$ cat config.mk
export PLATFORM = asap7
export DESIGN_NAME = uart_tx_fifo_drain
export DESIGN_NICKNAME = d
export VERILOG_FILES = /design/src/rtl/uart_tx_fifo_drain.sv
export SDC_FILE = /design/constraint.sdc
export NUM_CORES = 1
export LEC_CHECK = 0
export BUFFER_PORTS_ARGS = -buffer_cell BUFx4_ASAP7_75t_R
export CAP_MARGIN = 20
export CORE_ASPECT_RATIO = 0.6
export CORE_MARGIN = 1
export CORE_UTILIZATION = 30
export CORNER = BC
export DETAILED_ROUTE_END_ITERATION = 12
export PLACE_DENSITY_LB_ADDON = 0.12
export SKIP_CTS_REPAIR_TIMING = 1
export SKIP_LAST_GASP = 1
export SYNTH_ARGS = -nofsm -noshare
export SYNTH_HDL_FRONTEND = slang
export SYNTH_SLANG_ARGS = --single-unit
$ cat constraint.sdc
# times in ps, capacitances in fF
create_clock -name clk -period 180 [get_ports clk]
set_input_delay 36 -clock clk [delete_from_list [all_inputs] [get_ports clk]]
set_output_delay 36 -clock clk [all_outputs]
set_load 0.5 [all_outputs]
$ cat src/rtl/uart_tx_fifo_drain.sv
`default_nettype none
// ============================================================================
// Module   : uart_tx_fifo_drain
// Purpose  : Read-side consumer of a show-ahead byte FIFO. Pops one word
//            whenever the FIFO is non-empty and transmission is enabled, then
//            serializes it LSB-first as an asynchronous frame
//            (start, DATA_WIDTH data bits, optional even parity, one stop).
//            Back-to-back frames are sent with no idle gap.
// Options  : define UART_TX_PARITY_EN to insert an even-parity bit between
//            the last data bit and the stop bit.
// Ports    : clk              system clock, rising edge
//            rst_n            asynchronous active-low reset
//            tx_en_i          permits new frames to start
//            fifo_dout_i      FIFO head word (valid while not empty)
//            fifo_not_empty_i FIFO notEmpty flag
//            fifo_rd_o        single-cycle pop strobe (combinational)
//            tx_o             serial line, registered, idles high
//            busy_o           high while a frame is in progress
//            frame_done_o     pulse in the last cycle of each stop bit
// Revision : 1.0 - initial release
// ============================================================================
module uart_tx_fifo_drain #(
  parameter int DATA_WIDTH = 8,
  parameter int CLK_DIV    = 16,
  parameter int DIV_WIDTH  = 16
) (
  input  logic                  clk,
  input  logic                  rst_n,
  input  logic                  tx_en_i,
  input  logic [DATA_WIDTH-1:0] fifo_dout_i,
  input  logic                  fifo_not_empty_i,
  output logic                  fifo_rd_o,
  output logic                  tx_o,
  output logic                  busy_o,
  output logic                  frame_done_o
);

  localparam int CNT_WIDTH = $clog2(DATA_WIDTH + 1);
  localparam logic [DIV_WIDTH-1:0] TMR_LAST = DIV_WIDTH'(CLK_DIV - 1);
  localparam logic [CNT_WIDTH-1:0] CNT_LAST = CNT_WIDTH'(DATA_WIDTH - 1);

  typedef enum logic [2:0] {
    IDLE   = 3'd0,
    START  = 3'd1,
    DATA   = 3'd2,
`ifdef UART_TX_PARITY_EN
    PARITY = 3'd3,
`endif
    STOP   = 3'd4
  } state_t;

  state_t                  state_q, state_d;
  logic [DIV_WIDTH-1:0]    bit_tmr_q, bit_tmr_d;
  logic [CNT_WIDTH-1:0]    bit_cnt_q, bit_cnt_d;
  logic [DATA_WIDTH-1:0]   shreg_q, shreg_d;
  logic                    tx_q, tx_d;
`ifdef UART_TX_PARITY_EN
  logic                    parity_q, parity_d;
`endif

  logic w_tmr_end;
  logic w_pop;

  assign w_tmr_end = (bit_tmr_q == TMR_LAST);

  // A new word may be taken while idle, or in the final stop-bit cycle so
  // the next start bit follows without a gap.
  assign w_pop = tx_en_i & fifo_not_empty_i &
                 ((state_q == IDLE) | ((state_q == STOP) & w_tmr_end));

  // Gate with rst_n so no pop strobe reaches the FIFO while held in reset.
  assign fifo_rd_o    = w_pop & rst_n;
  assign busy_o       = (state_q != IDLE);
  assign frame_done_o = (state_q == STOP) & w_tmr_end;
  assign tx_o         = tx_q;

  always_ff @(posedge clk or negedge rst_n) begin
    if (!rst_n) begin
      state_q   <= IDLE;
      bit_tmr_q <= '0;
      bit_cnt_q <= '0;
      shreg_q   <= '0;
      tx_q      <= 1'b1;
`ifdef UART_TX_PARITY_EN
      parity_q  <= 1'b0;
`endif
    end else begin
      state_q   <= state_d;
      bit_tmr_q <= bit_tmr_d;
      bit_cnt_q <= bit_cnt_d;
      shreg_q   <= shreg_d;
      tx_q      <= tx_d;
`ifdef UART_TX_PARITY_EN
      parity_q  <= parity_d;
`endif
    end
  end

  always_comb begin
    state_d   = state_q;
    bit_tmr_d = bit_tmr_q;
    bit_cnt_d = bit_cnt_q;
    shreg_d   = shreg_q;
    tx_d      = 1'b1;
`ifdef UART_TX_PARITY_EN
    parity_d  = parity_q;
`endif

    case (state_q)
      IDLE: begin
        if (w_pop) begin
          state_d   = START;
          bit_tmr_d = '0;
          bit_cnt_d = '0;
          shreg_d   = fifo_dout_i;
`ifdef UART_TX_PARITY_EN
          parity_d  = ^fifo_dout_i;
`endif
        end
      end

      START: begin
        if (w_tmr_end) begin
          state_d   = DATA;
          bit_tmr_d = '0;
          bit_cnt_d = '0;
        end else begin
          bit_tmr_d = bit_tmr_q + 1'b1;
        end
      end

      DATA: begin
        if (w_tmr_end) begin
          bit_tmr_d = '0;
          shreg_d   = shreg_q >> 1;
          bit_cnt_d = bit_cnt_q + 1'b1;
          if (bit_cnt_q == CNT_LAST) begin
`ifdef UART_TX_PARITY_EN
            state_d = PARITY;
`else
            state_d = STOP;
`endif
          end
        end else begin
          bit_tmr_d = bit_tmr_q + 1'b1;
        end
      end

`ifdef UART_TX_PARITY_EN
      PARITY: begin
        if (w_tmr_end) begin
          state_d   = STOP;
          bit_tmr_d = '0;
        end else begin
          bit_tmr_d = bit_tmr_q + 1'b1;
        end
      end
`endif

      STOP: begin
        if (w_tmr_end) begin
          bit_tmr_d = '0;
          if (w_pop) begin
            state_d   = START;
            bit_cnt_d = '0;
            shreg_d   = fifo_dout_i;
`ifdef UART_TX_PARITY_EN
            parity_d  = ^fifo_dout_i;
`endif
          end else begin
            state_d = IDLE;
          end
        end else begin
          bit_tmr_d = bit_tmr_q + 1'b1;
        end
      end

      default: begin
        state_d   = IDLE;
        bit_tmr_d = '0;
        bit_cnt_d = '0;
      end
    endcase

    // The line is registered, so it is derived from the state being entered.
    // The shift register only moves at bit boundaries, so bit 0 of the next
    // value is the data bit for the coming cycle.
    case (state_d)
      START:   tx_d = 1'b0;
      DATA:    tx_d = shreg_d[0];
`ifdef UART_TX_PARITY_EN
      PARITY:  tx_d = parity_d;
`endif
      default: tx_d = 1'b1;
    endcase
  end

endmodule
`default_nettype wire
==> results of run 1 <==
==> layer usage <==
layer	GRT usage [%]	up-vias	wire, microns
M1	-	779	-
M2	15.1	1120	296
M3	7.45	86	225
M4	2.34	22	40
M5	1.54	0	12
M6	0	0	0
M7	0	-	0
==> critical path, cell delays in order, from the launching register on <==
cell and delay [ps]:
DFFASRHQNx1 49, AND4x1 24, AND5x1 32, BUFx3 15
BUFx6f 13, AND2x4 14, BUFx6f 11
==> final cells by class <==
type | count | area share [%]
multi-input combinational | 114 | 33.6
sequential | 32 | 32.9
timing repair buffer | 75 | 21.0
tap | 52 | 4.12
tie | 32 | 3.80
inverter | 19 | 2.33
clock buffer | 7 | 2.22
==> synthesized netlist by cell type (all sizes together) <==
cell type / n
DFFASRHQN: 32
AO21: 20
INV: 19
AND3: 15
NAND2: 15
AND2: 9
OAI21: 9
BUF: 8
AO32: 7
OR3: 5
OR4: 5
XOR2: 5
NOR2: 4
OA21: 4
AND4: 3
OR2: 3
AND5: 2
AO211: 1
AO22: 1
AOI211: 1
AOI21: 1
NAND3: 1
NOR3: 1
OA211: 1
OA22: 1
TIEHI: 1
==> stage by stage <==
step / area, sq um / TNS [ps]
finish: 36.8 / -835
global route: 36.8 / -995
CTS: 33.9 / -456
detailed placement: 33.1 / -273
global placement: 33.1 / -255
floorplan: 27.2 / -172
==> final timing paths <==
path                           startpoint  cells past startpoint  slack (ps)           end
setup / recovery             bit_tmr_q[9]                      6         -56  frame_done_o
hold / removal             fifo_dout_i[0]                      3          11    shreg_q[0]
setup reg to reg             bit_tmr_q[9]                     11         -52          tx_o
hold reg to reg              bit_cnt_q[3]                      2          50  bit_cnt_q[3]
max in group asynchronous           rst_n                      2         123          tx_o
min in group asynchronous           rst_n                      2          22    state_q[0]
==> logic make-up after synthesis <==
logic type | synth area share, %
AOI/OAI and AO/OA | 19.7
xor gates and xnor gates | 3.13
buffers and inverters | 6.31
DFF | 47.3
other | 0.170
and+or+nand+nor | 23.5
==> flip-flops by register name, summed over array words and instances, names as in the netlist <==
name and count:
bit_cnt_q 4, bit_tmr_q 16, shreg_q 8, state_q 3
tx_o 1
==> power by group through the flow <==
stage	Combinational [W]	Sequential, W	Clock [W]
5_1_grt	0.000535	0.000327	0.000215
3_5_place_dp	0.000455	0.000330	0
2_1_floorplan	0.000345	0.000320	0
6_report	0.000515	0.000324	0.000203
3_3_place_gp	0.000457	0.000330	0
4_1_cts	0.000457	0.000325	0.000207
==> results.cfg, run 1 <==
[synthesis]
post_synthesis_area_per_instance_sq_um = 0.147
post_synth_main_area_contributors = DFFASRHQNx1, AND3x1, NAND2x1, AO21x1, OAI21x1
ys.warnings.count = 1
post_synth_instance_area_sq_um = 25.7
synth_top_area_share_pct = 47.3
synth_seq_cells = 32
yosys.area.top_type = DFFASRHQNx1
yosysUniqueCellTypes = 33
seq_area_frac_synth_pct = 47.3
syn_inst = 174

[final_layout]
areaGrowthSynthToFinish_pct = 43.6
layout.area.seq_sq_um = 12.1
multi_input_logic_area_sq_um = 12.4
fill_cells = 441
mostFrequentLayoutCells = BUFx3, DFFASRHQNx1, TIEHIx1
antennaDiodeCount = 0
stdcell_count = 331
share_of_final_layout_standard_cells_stronger_than_drive_strength_1_pct = 43.0
layout.cells.most_common = BUFx3
num-nets-final = 291
final_core_util_pct = 44.2

[power_and_ir_drop]
share_seq_of_total_power_pct = 31.1
cellLeakagePower_nw = 23.9
finalPower_w = 0.00104
power.ir.vdd_worst_mv = 5.35
power.switching_w = 0.000361
power.share.switching_pct = 34.6
power_density_nw_per_um2 = 28300
clockPowerShare_pct = 19.5
comb_power_share_pct = 49.5
power.internal_w = 0.000681

[sta]
max_freq_mhz = 4230
fin_ws_ps = -56.3
maxSlewViolCount = 0
report.final.hold_viol_count = 0
worstMarginPinSlew_ps = 78.5
final_min_period_over_clock_period_pct = 131
report.final.setup_viol = 35
rsz0062_at_grt = true
worst_hold_slack_ps = 11.3
maxSlewHeadroom_pct = 75.5
finClkSkew_ps = 2.72
period_needed_ps = 236

[critical_path]
critical_path.endpoint_type = output port
worst_ep_arrival_time_ps = 200
cp-start-kind = register
cp.required_ps = 144
worstPathMaxFanout = 5
timing_worst_setup_path_type = register to output port

[routing]
detail_route.iter0.violations = 36
detail-route-antenna-nets = 0
wl_microns = 575
route.detailed.vias_per_inst = 6.06
detail_route.wl_per_cell_microns = 1.74
first_pass_iters = 4
detailroute.via_count = 2007
drc = 0

[die]
die_width_microns = 13.9
die_y_microns = 9.16
die_area_sq_um = 128
core_area_sq_um = 83.4
floorplan.initialDensity_pct = 30.8
ioPinCount = 16
placementRows = 26

[global_route]
grt_usage_pct = 5.30
grt_overflow_total = 0
grt_first_pass_wirelength_microns = 833
grt_pass1_vias = 1659
grt_start_max_net_pins = 33

[place]
place_congestion = 0.521
place.port_buffers = 15
place_ws_ps = -21.7
place.detailed.instances = 304
dp.final_hpwl_microns = 403

[clock_tree]
clkLatencyLatePin_ps = 41
cts_htree_levels = 2
cts_buffers = 5
clockRootBuffer = BUFx4
cts_max_path_bufs = 2
cts_num_sinks = 32
cts_tree = done
clkTransAtPathRegs_ps = 16

[outcome]
violations_in_the_final_reports = negative setup slack
run_status = complete, but fails checks

[run]
max_cap_viol_count = 0

[min_path]
hold_path.class = primary input to register
Power figures use the tool's default switching activity.
==> run 2, diff against run 1 <==
--- a/config.mk
+++ b/config.mk
@@ -18,3 +18,4 @@
 export SYNTH_ARGS = -nofsm -noshare
 export SYNTH_HDL_FRONTEND = slang
 export SYNTH_SLANG_ARGS = --single-unit
+export TNS_END_PERCENT = 50
==> results.cfg, run 2 (synthesis results as in run 1) <==
[die]
die_y_microns = 9.16
core_area_sq_um = 83.4
die_width_microns = 13.9
ioPinCount = 16
placementRows = 26
floorplan.initialDensity_pct = 30.8
die_area_sq_um = 128

[final_layout]
areaGrowthSynthToFinish_pct = 38.4
final_core_util_pct = 42.6
final_cell_area_sq_um = 35.5
largest-register = bit_tmr_q
layout.cells.most_common = BUFx3
mostFrequentLayoutCells = BUFx3, DFFASRHQNx1, TIEHIx1
top_regs = bit_tmr_q: 16 flops, shreg_q: 8 flops, bit_cnt_q: 4 flops
largest_register_ffs = 16
share_of_final_layout_standard_cells_stronger_than_drive_strength_1_pct = 40.6
antennaDiodeCount = 0
num-nets-final = 283

[critical_path]
reg2reg_from = bit_tmr_q[6]
cp.required_ps = 144
timing_worst_setup_path_type = register to output port
cp-start-kind = register
worst_ep_arrival_time_ps = 201
regToRegEndpoint = shreg_q[1]
reg2reg_depth = 8
worst_setup_path_startpoint = bit_tmr_q[6]
worstPathMaxFanout = 4
r2r_slack_ps = -35
critical_path.endpoint_type = output port

[power_and_ir_drop]
finalPower_w = 0.00102
power.ir.vdd_worst_mv = 5.50
power_density_nw_per_um2 = 28900
cellLeakagePower_nw = 21.6

[global_route]
grt_pass1_vias = 1719
grt_overflow_total = 0
grt_start_max_net_pins = 33
grt_usage_pct = 5.37
grt_first_pass_wirelength_microns = 853

[sta]
worstMarginPinSlew_ps = 80.6
period_needed_ps = 237
report.final.hold_viol_count = 0
finClkSkew_ps = 2.17
fin_ws_ps = -56.6
report.final.setup_viol = 29
final_min_period_over_clock_period_pct = 131
maxSlewViolCount = 0
rsz0062_at_grt = true
final.setup.tns_ps = -648
maxSlewHeadroom_pct = 74.8
max_freq_mhz = 4230

[routing]
detail_route.wl_per_cell_microns = 1.68
detailroute.via_count = 1939
wl_microns = 544
detail-route-antenna-nets = 0
route.detailed.vias_per_inst = 6.00
drc = 0
detail_route.iter0.violations = 36
first_pass_iters = 3

[place]
dpl-instance-area_sq_um = 33.3
place.port_buffers = 15
place_congestion = 0.512
dp.final_hpwl_microns = 400

[clock_tree]
cts_max_path_bufs = 2
clkLatencyLatePin_ps = 41
cts_buffers = 5
clockRootBuffer = BUFx4
cts_htree_levels = 2
clkTransAtPathRegs_ps = 15
cts_tree = done
cts_num_sinks = 32

[min_path]
whs_endpoint = shreg_q[0]
worstHoldStart = fifo_dout_i[0]
whs_path_depth = 3
hold_path.class = primary input to register

[outcome]
run_status = complete, but fails checks
violations_in_the_final_reports = negative setup slack

[run]
max_cap_viol_count = 0
run 2: changes by cell type in the layout (fill, tap and decap cells not counted), sizes merged:
cell	before	now
BUF	82	74
run 2: area by class of cell:
type                            instances  area (sq um)
Multi-Input combinational cell        114          12.4
Timing Repair Buffer                   67          6.46
Inverter                               19         0.831
Fill cell                             442          47.9
Tap cell                               52          1.52
Sequential cell                        32          12.1
Tie cell                               32          1.40
Clock buffer                            7         0.816
run 2: report_power, final:
group          switching (W)  leakage, nW  total, W  internal (W)
combinational       0.000226         17.5  0.000501      0.000275
sequential         0.0000350         3.40  0.000321      0.000286
clock              0.0000917        0.652  0.000203      0.000111
run 2: per-layer routing:
metal / track usage [%] / part of all wire (%) / wire length, microns
M7: 0 / 0 / 0
M3: 7.93 / 39 / 212
M6: 0 / 0 / 0
M4: 2.18 / 5.9 / 32
M2: 15.0 / 53 / 287
M5: 1.54 / 2.2 / 12
run 2: worst max-delay path by stage:
stage	end	slack, ps
final	fifo_rd_o	-57
after global routing	fifo_rd_o	-62
after CTS	fifo_rd_o	-69
after detailed placement	bit_tmr_q[15]	-23
after global placement	fifo_rd_o	-22
after floorplan	bit_tmr_q[15]	-21
run 2: critical path, stage by stage (launching register included):
cell	delay, ps
DFFASRHQNx1	51
AND4x1	26
AND5x1	29
AO32x2	28
AND2x4	15
BUFx6f	10
run 2: per-stage QoR:
| stage | hold slack [ps] | setup WS [ps] | std cells |
|---|---|---|---|
| after floorplan | 10.2 | -21.1 | 205 |
| after global placement | 49.3 | -21.7 | 307 |
| after detailed placement | 49.5 | -22.5 | 307 |
| after CTS | 12.3 | -68.6 | 314 |
| after global routing | 12.2 | -62.4 | 323 |
| final | 13.2 | -56.6 | 323 |
==> run 3, diff against run 2 <==
--- a/config.mk
+++ b/config.mk
@@ -5,6 +5,7 @@
 export SDC_FILE = /design/constraint.sdc
 export NUM_CORES = 1
 export LEC_CHECK = 0
+export ABC_AREA = 1
 export BUFFER_PORTS_ARGS = -buffer_cell BUFx4_ASAP7_75t_R
 export CAP_MARGIN = 20
 export CORE_ASPECT_RATIO = 0.6
==> results.cfg, run 3 <==
[outcome]
run_status = complete, but fails checks
violations_in_the_final_reports = negative setup slack

[clock_tree]
cts_tree = done
cts_num_sinks = 32
clkTransAtPathRegs_ps = 17
cts_buffers = 5
clockRootBuffer = BUFx4
clkLatencyLatePin_ps = 42
cts_htree_levels = 2
cts_max_path_bufs = 2

[power_and_ir_drop]
power_density_nw_per_um2 = 30600
finalPower_w = 0.00128
power.ir.vdd_worst_mv = 6.23
power.switching_w = 0.000489
clockPowerShare_pct = 20.7
power.internal_w = 0.000792
power.share.switching_pct = 38.2
comb_power_share_pct = 53.0
share_seq_of_total_power_pct = 26.2
cellLeakagePower_nw = 26.3

[synthesis]
dominantRegCellSynth = DFFASRHQNx1
post_synth_main_area_contributors = DFFASRHQNx1, NAND2x1, OAI21x1, INVx1, NOR2x1
post_synthesis_area_per_instance_sq_um = 0.136
yosys.area.top_type = DFFASRHQNx1
synth_top_area_share_pct = 42.7
synthArstFlopShare_pct = 100
synth_seq_cells = 32
seq_area_frac_synth_pct = 42.7
yosysUniqueCellTypes = 26
ys.warnings.count = 1
yosys-top-cells-count = INVx1, DFFASRHQNx1, NAND2x1, NOR2x1, OAI21x1
synth_most_common_cell = INVx1
post_synth_instance_area_sq_um = 28.4
syn_inst = 208

[final_layout]
areaGrowthSynthToFinish_pct = 47.4
top_regs = bit_tmr_q: 16 flops, shreg_q: 8 flops, bit_cnt_q: 4 flops
share_of_final_layout_standard_cells_stronger_than_drive_strength_1_pct = 40.7
antennaDiodeCount = 0
mostFrequentLayoutCells = BUFx3, INVx1, DFFASRHQNx1, TIEHIx1, NAND2x1
largest-register = bit_tmr_q
final_cell_area_sq_um = 41.8
num-nets-final = 343
fill_cells = 478
largest_register_ffs = 16
layout.cells.most_common = BUFx3

[sta]
finClkSkew_ps = 2.59
report.final.setup_viol = 33
report.final.hold_viol_count = 0
final.setup.tns_ps = -430
rsz0062_at_grt = true
maxSlewHeadroom_pct = 84.7
max_freq_mhz = 4260
final_min_period_over_clock_period_pct = 130
worstMarginPinSlew_ps = 49.1
fin_ws_ps = -54.9
maxSlewViolCount = 0
period_needed_ps = 235

[die]
die_width_microns = 14.6
core_area_sq_um = 91.3
ioPinCount = 16
placementRows = 27
die_area_sq_um = 139
die_y_microns = 9.54
floorplan.initialDensity_pct = 31.1

[critical_path]
cp-start-kind = register
cp.required_ps = 144
worst_ep_arrival_time_ps = 199
r2r_slack_ps = -24
worstPathMaxFanout = 4
reg2reg_depth = 10
critical_path.endpoint_type = output port
timing_worst_setup_path_type = register to output port

[routing]
route.detailed.vias_per_inst = 5.89
detail_route.iter0.violations = 42
detailroute.wirelength.m3_microns = 232
drc = 0
wl_microns = 629
wl_m2_microns = 338
first_pass_iters = 2
detailroute.via_count = 2272
detail_route.wl_per_cell_microns = 1.63
m4RoutedLength_microns = 49
detail-route-antenna-nets = 0

[min_path]
hold_path.class = primary input to register
whs_path_depth = 3

[run]
max_cap_viol_count = 0

[global_route]
grt.busiest_layer = M2
grt_overflow_total = 0
grt_util_m4_pct = 2.35
grt_usage_pct = 5.80
grt_first_pass_wirelength_microns = 980
grt.m3_usage_pct = 8.27
grt_pass1_vias = 1972
global_route.usage.m2_pct = 16.6
grt_start_max_net_pins = 19

[place]
place_congestion = 0.524
place.port_buffers = 15
dpl-instance-area_sq_um = 37.7
dp.final_hpwl_microns = 483
==> run 3: cell types whose count changed after synthesis, moves of 5 or more <==
| cell | delta |
|---|---|
| OAI21x1 | +9 |
| INVx1 | +18 |
| AO32x1 | -5 |
| NAND2x2 | +5 |
| NOR2x1 | +15 |
| NAND2x1 | +12 |
| AOI22x1 | +6 |
| AO21x2 | -6 |
==> run 3: cells by family (layout without fill, tap and decap cells) <==
| family | Yosys count | count (layout) | synth area share (%) |
|---|---|---|---|
| XOR/XNOR | 1 | 1 | 0.565 |
| AO/OA/AOI/OAI | 48 | 48 | 20.3 |
| other | 1 | 32 | 0.154 |
| AND/OR/NAND/NOR | 86 | 86 | 29.5 |
| flip-flops | 32 | 32 | 42.7 |
| buffers and inverters | 40 | 133 | 6.68 |
==> run 3: critical path, stage by stage, from the launching register on <==
cell,delay [ps]
DFFASRHQNx1,49
NOR2x2,13
AND2x4,17
NAND2x2,11
NOR2x2,12
NAND2x1,12
AOI21x1,12
AND2x2,19
BUFx4f,12
==> run 3: layout make-up <==
type                       count  area [sq um]  area share (%)
clock buffer                   8          1.15            2.75
sequential                    32          12.1            29.0
multi-input combinational    135          15.5            37.0
tap                           54          1.57            3.76
timing repair buffer          87          8.33            19.9
inverter                      38          1.78            4.25
tie                           32          1.40            3.35
==> run 3: power by group through the flow <==
stage / Clock, W / Sequential, W / Combinational [W]
4_1_cts: 0.000271 / 0.000336 / 0.000583
3_5_place_dp: 0 / 0.000341 / 0.000582
5_1_grt: 0.000277 / 0.000340 / 0.000709
2_1_floorplan: 0 / 0.000342 / 0.000379
3_3_place_gp: 0 / 0.000341 / 0.000584
6_report: 0.000266 / 0.000336 / 0.000679
==> run 3: worst paths after layout <==
check,endpoint,from
worst max-delay path,fifo_rd_o,bit_tmr_q[1]
worst min-delay path,shreg_q[2],fifo_dout_i[2]
worst max register to register,bit_cnt_q[1],bit_tmr_q[3]
worst min register to register,shreg_q[4],shreg_q[4]
max in group asynchronous,tx_o,rst_n
min in group asynchronous,bit_cnt_q[2],rst_n
==> run 3: metrics by stage <==
step | setup slack [ps] | utilization [%] | std cells | hold WS, ps
floorplan | -48.2 | - | 239 | 10.2
global placement | -20.9 | 41.3 | 356 | 37.9
detailed placement | -23.2 | 41.3 | 356 | 38.0
CTS | -70.1 | 42.6 | 364 | -2.81
global route | -63.0 | 45.8 | 386 | 7.03
finish | -54.9 | 45.8 | 386 | 8.42
==> run 3: layer usage <==
metal	up-vias	part of all wire [%]
M1	890	-
M2	1275	54
M3	96	37
M4	11	7.8
M5	0	1.4
M6	0	0
M7	-	0
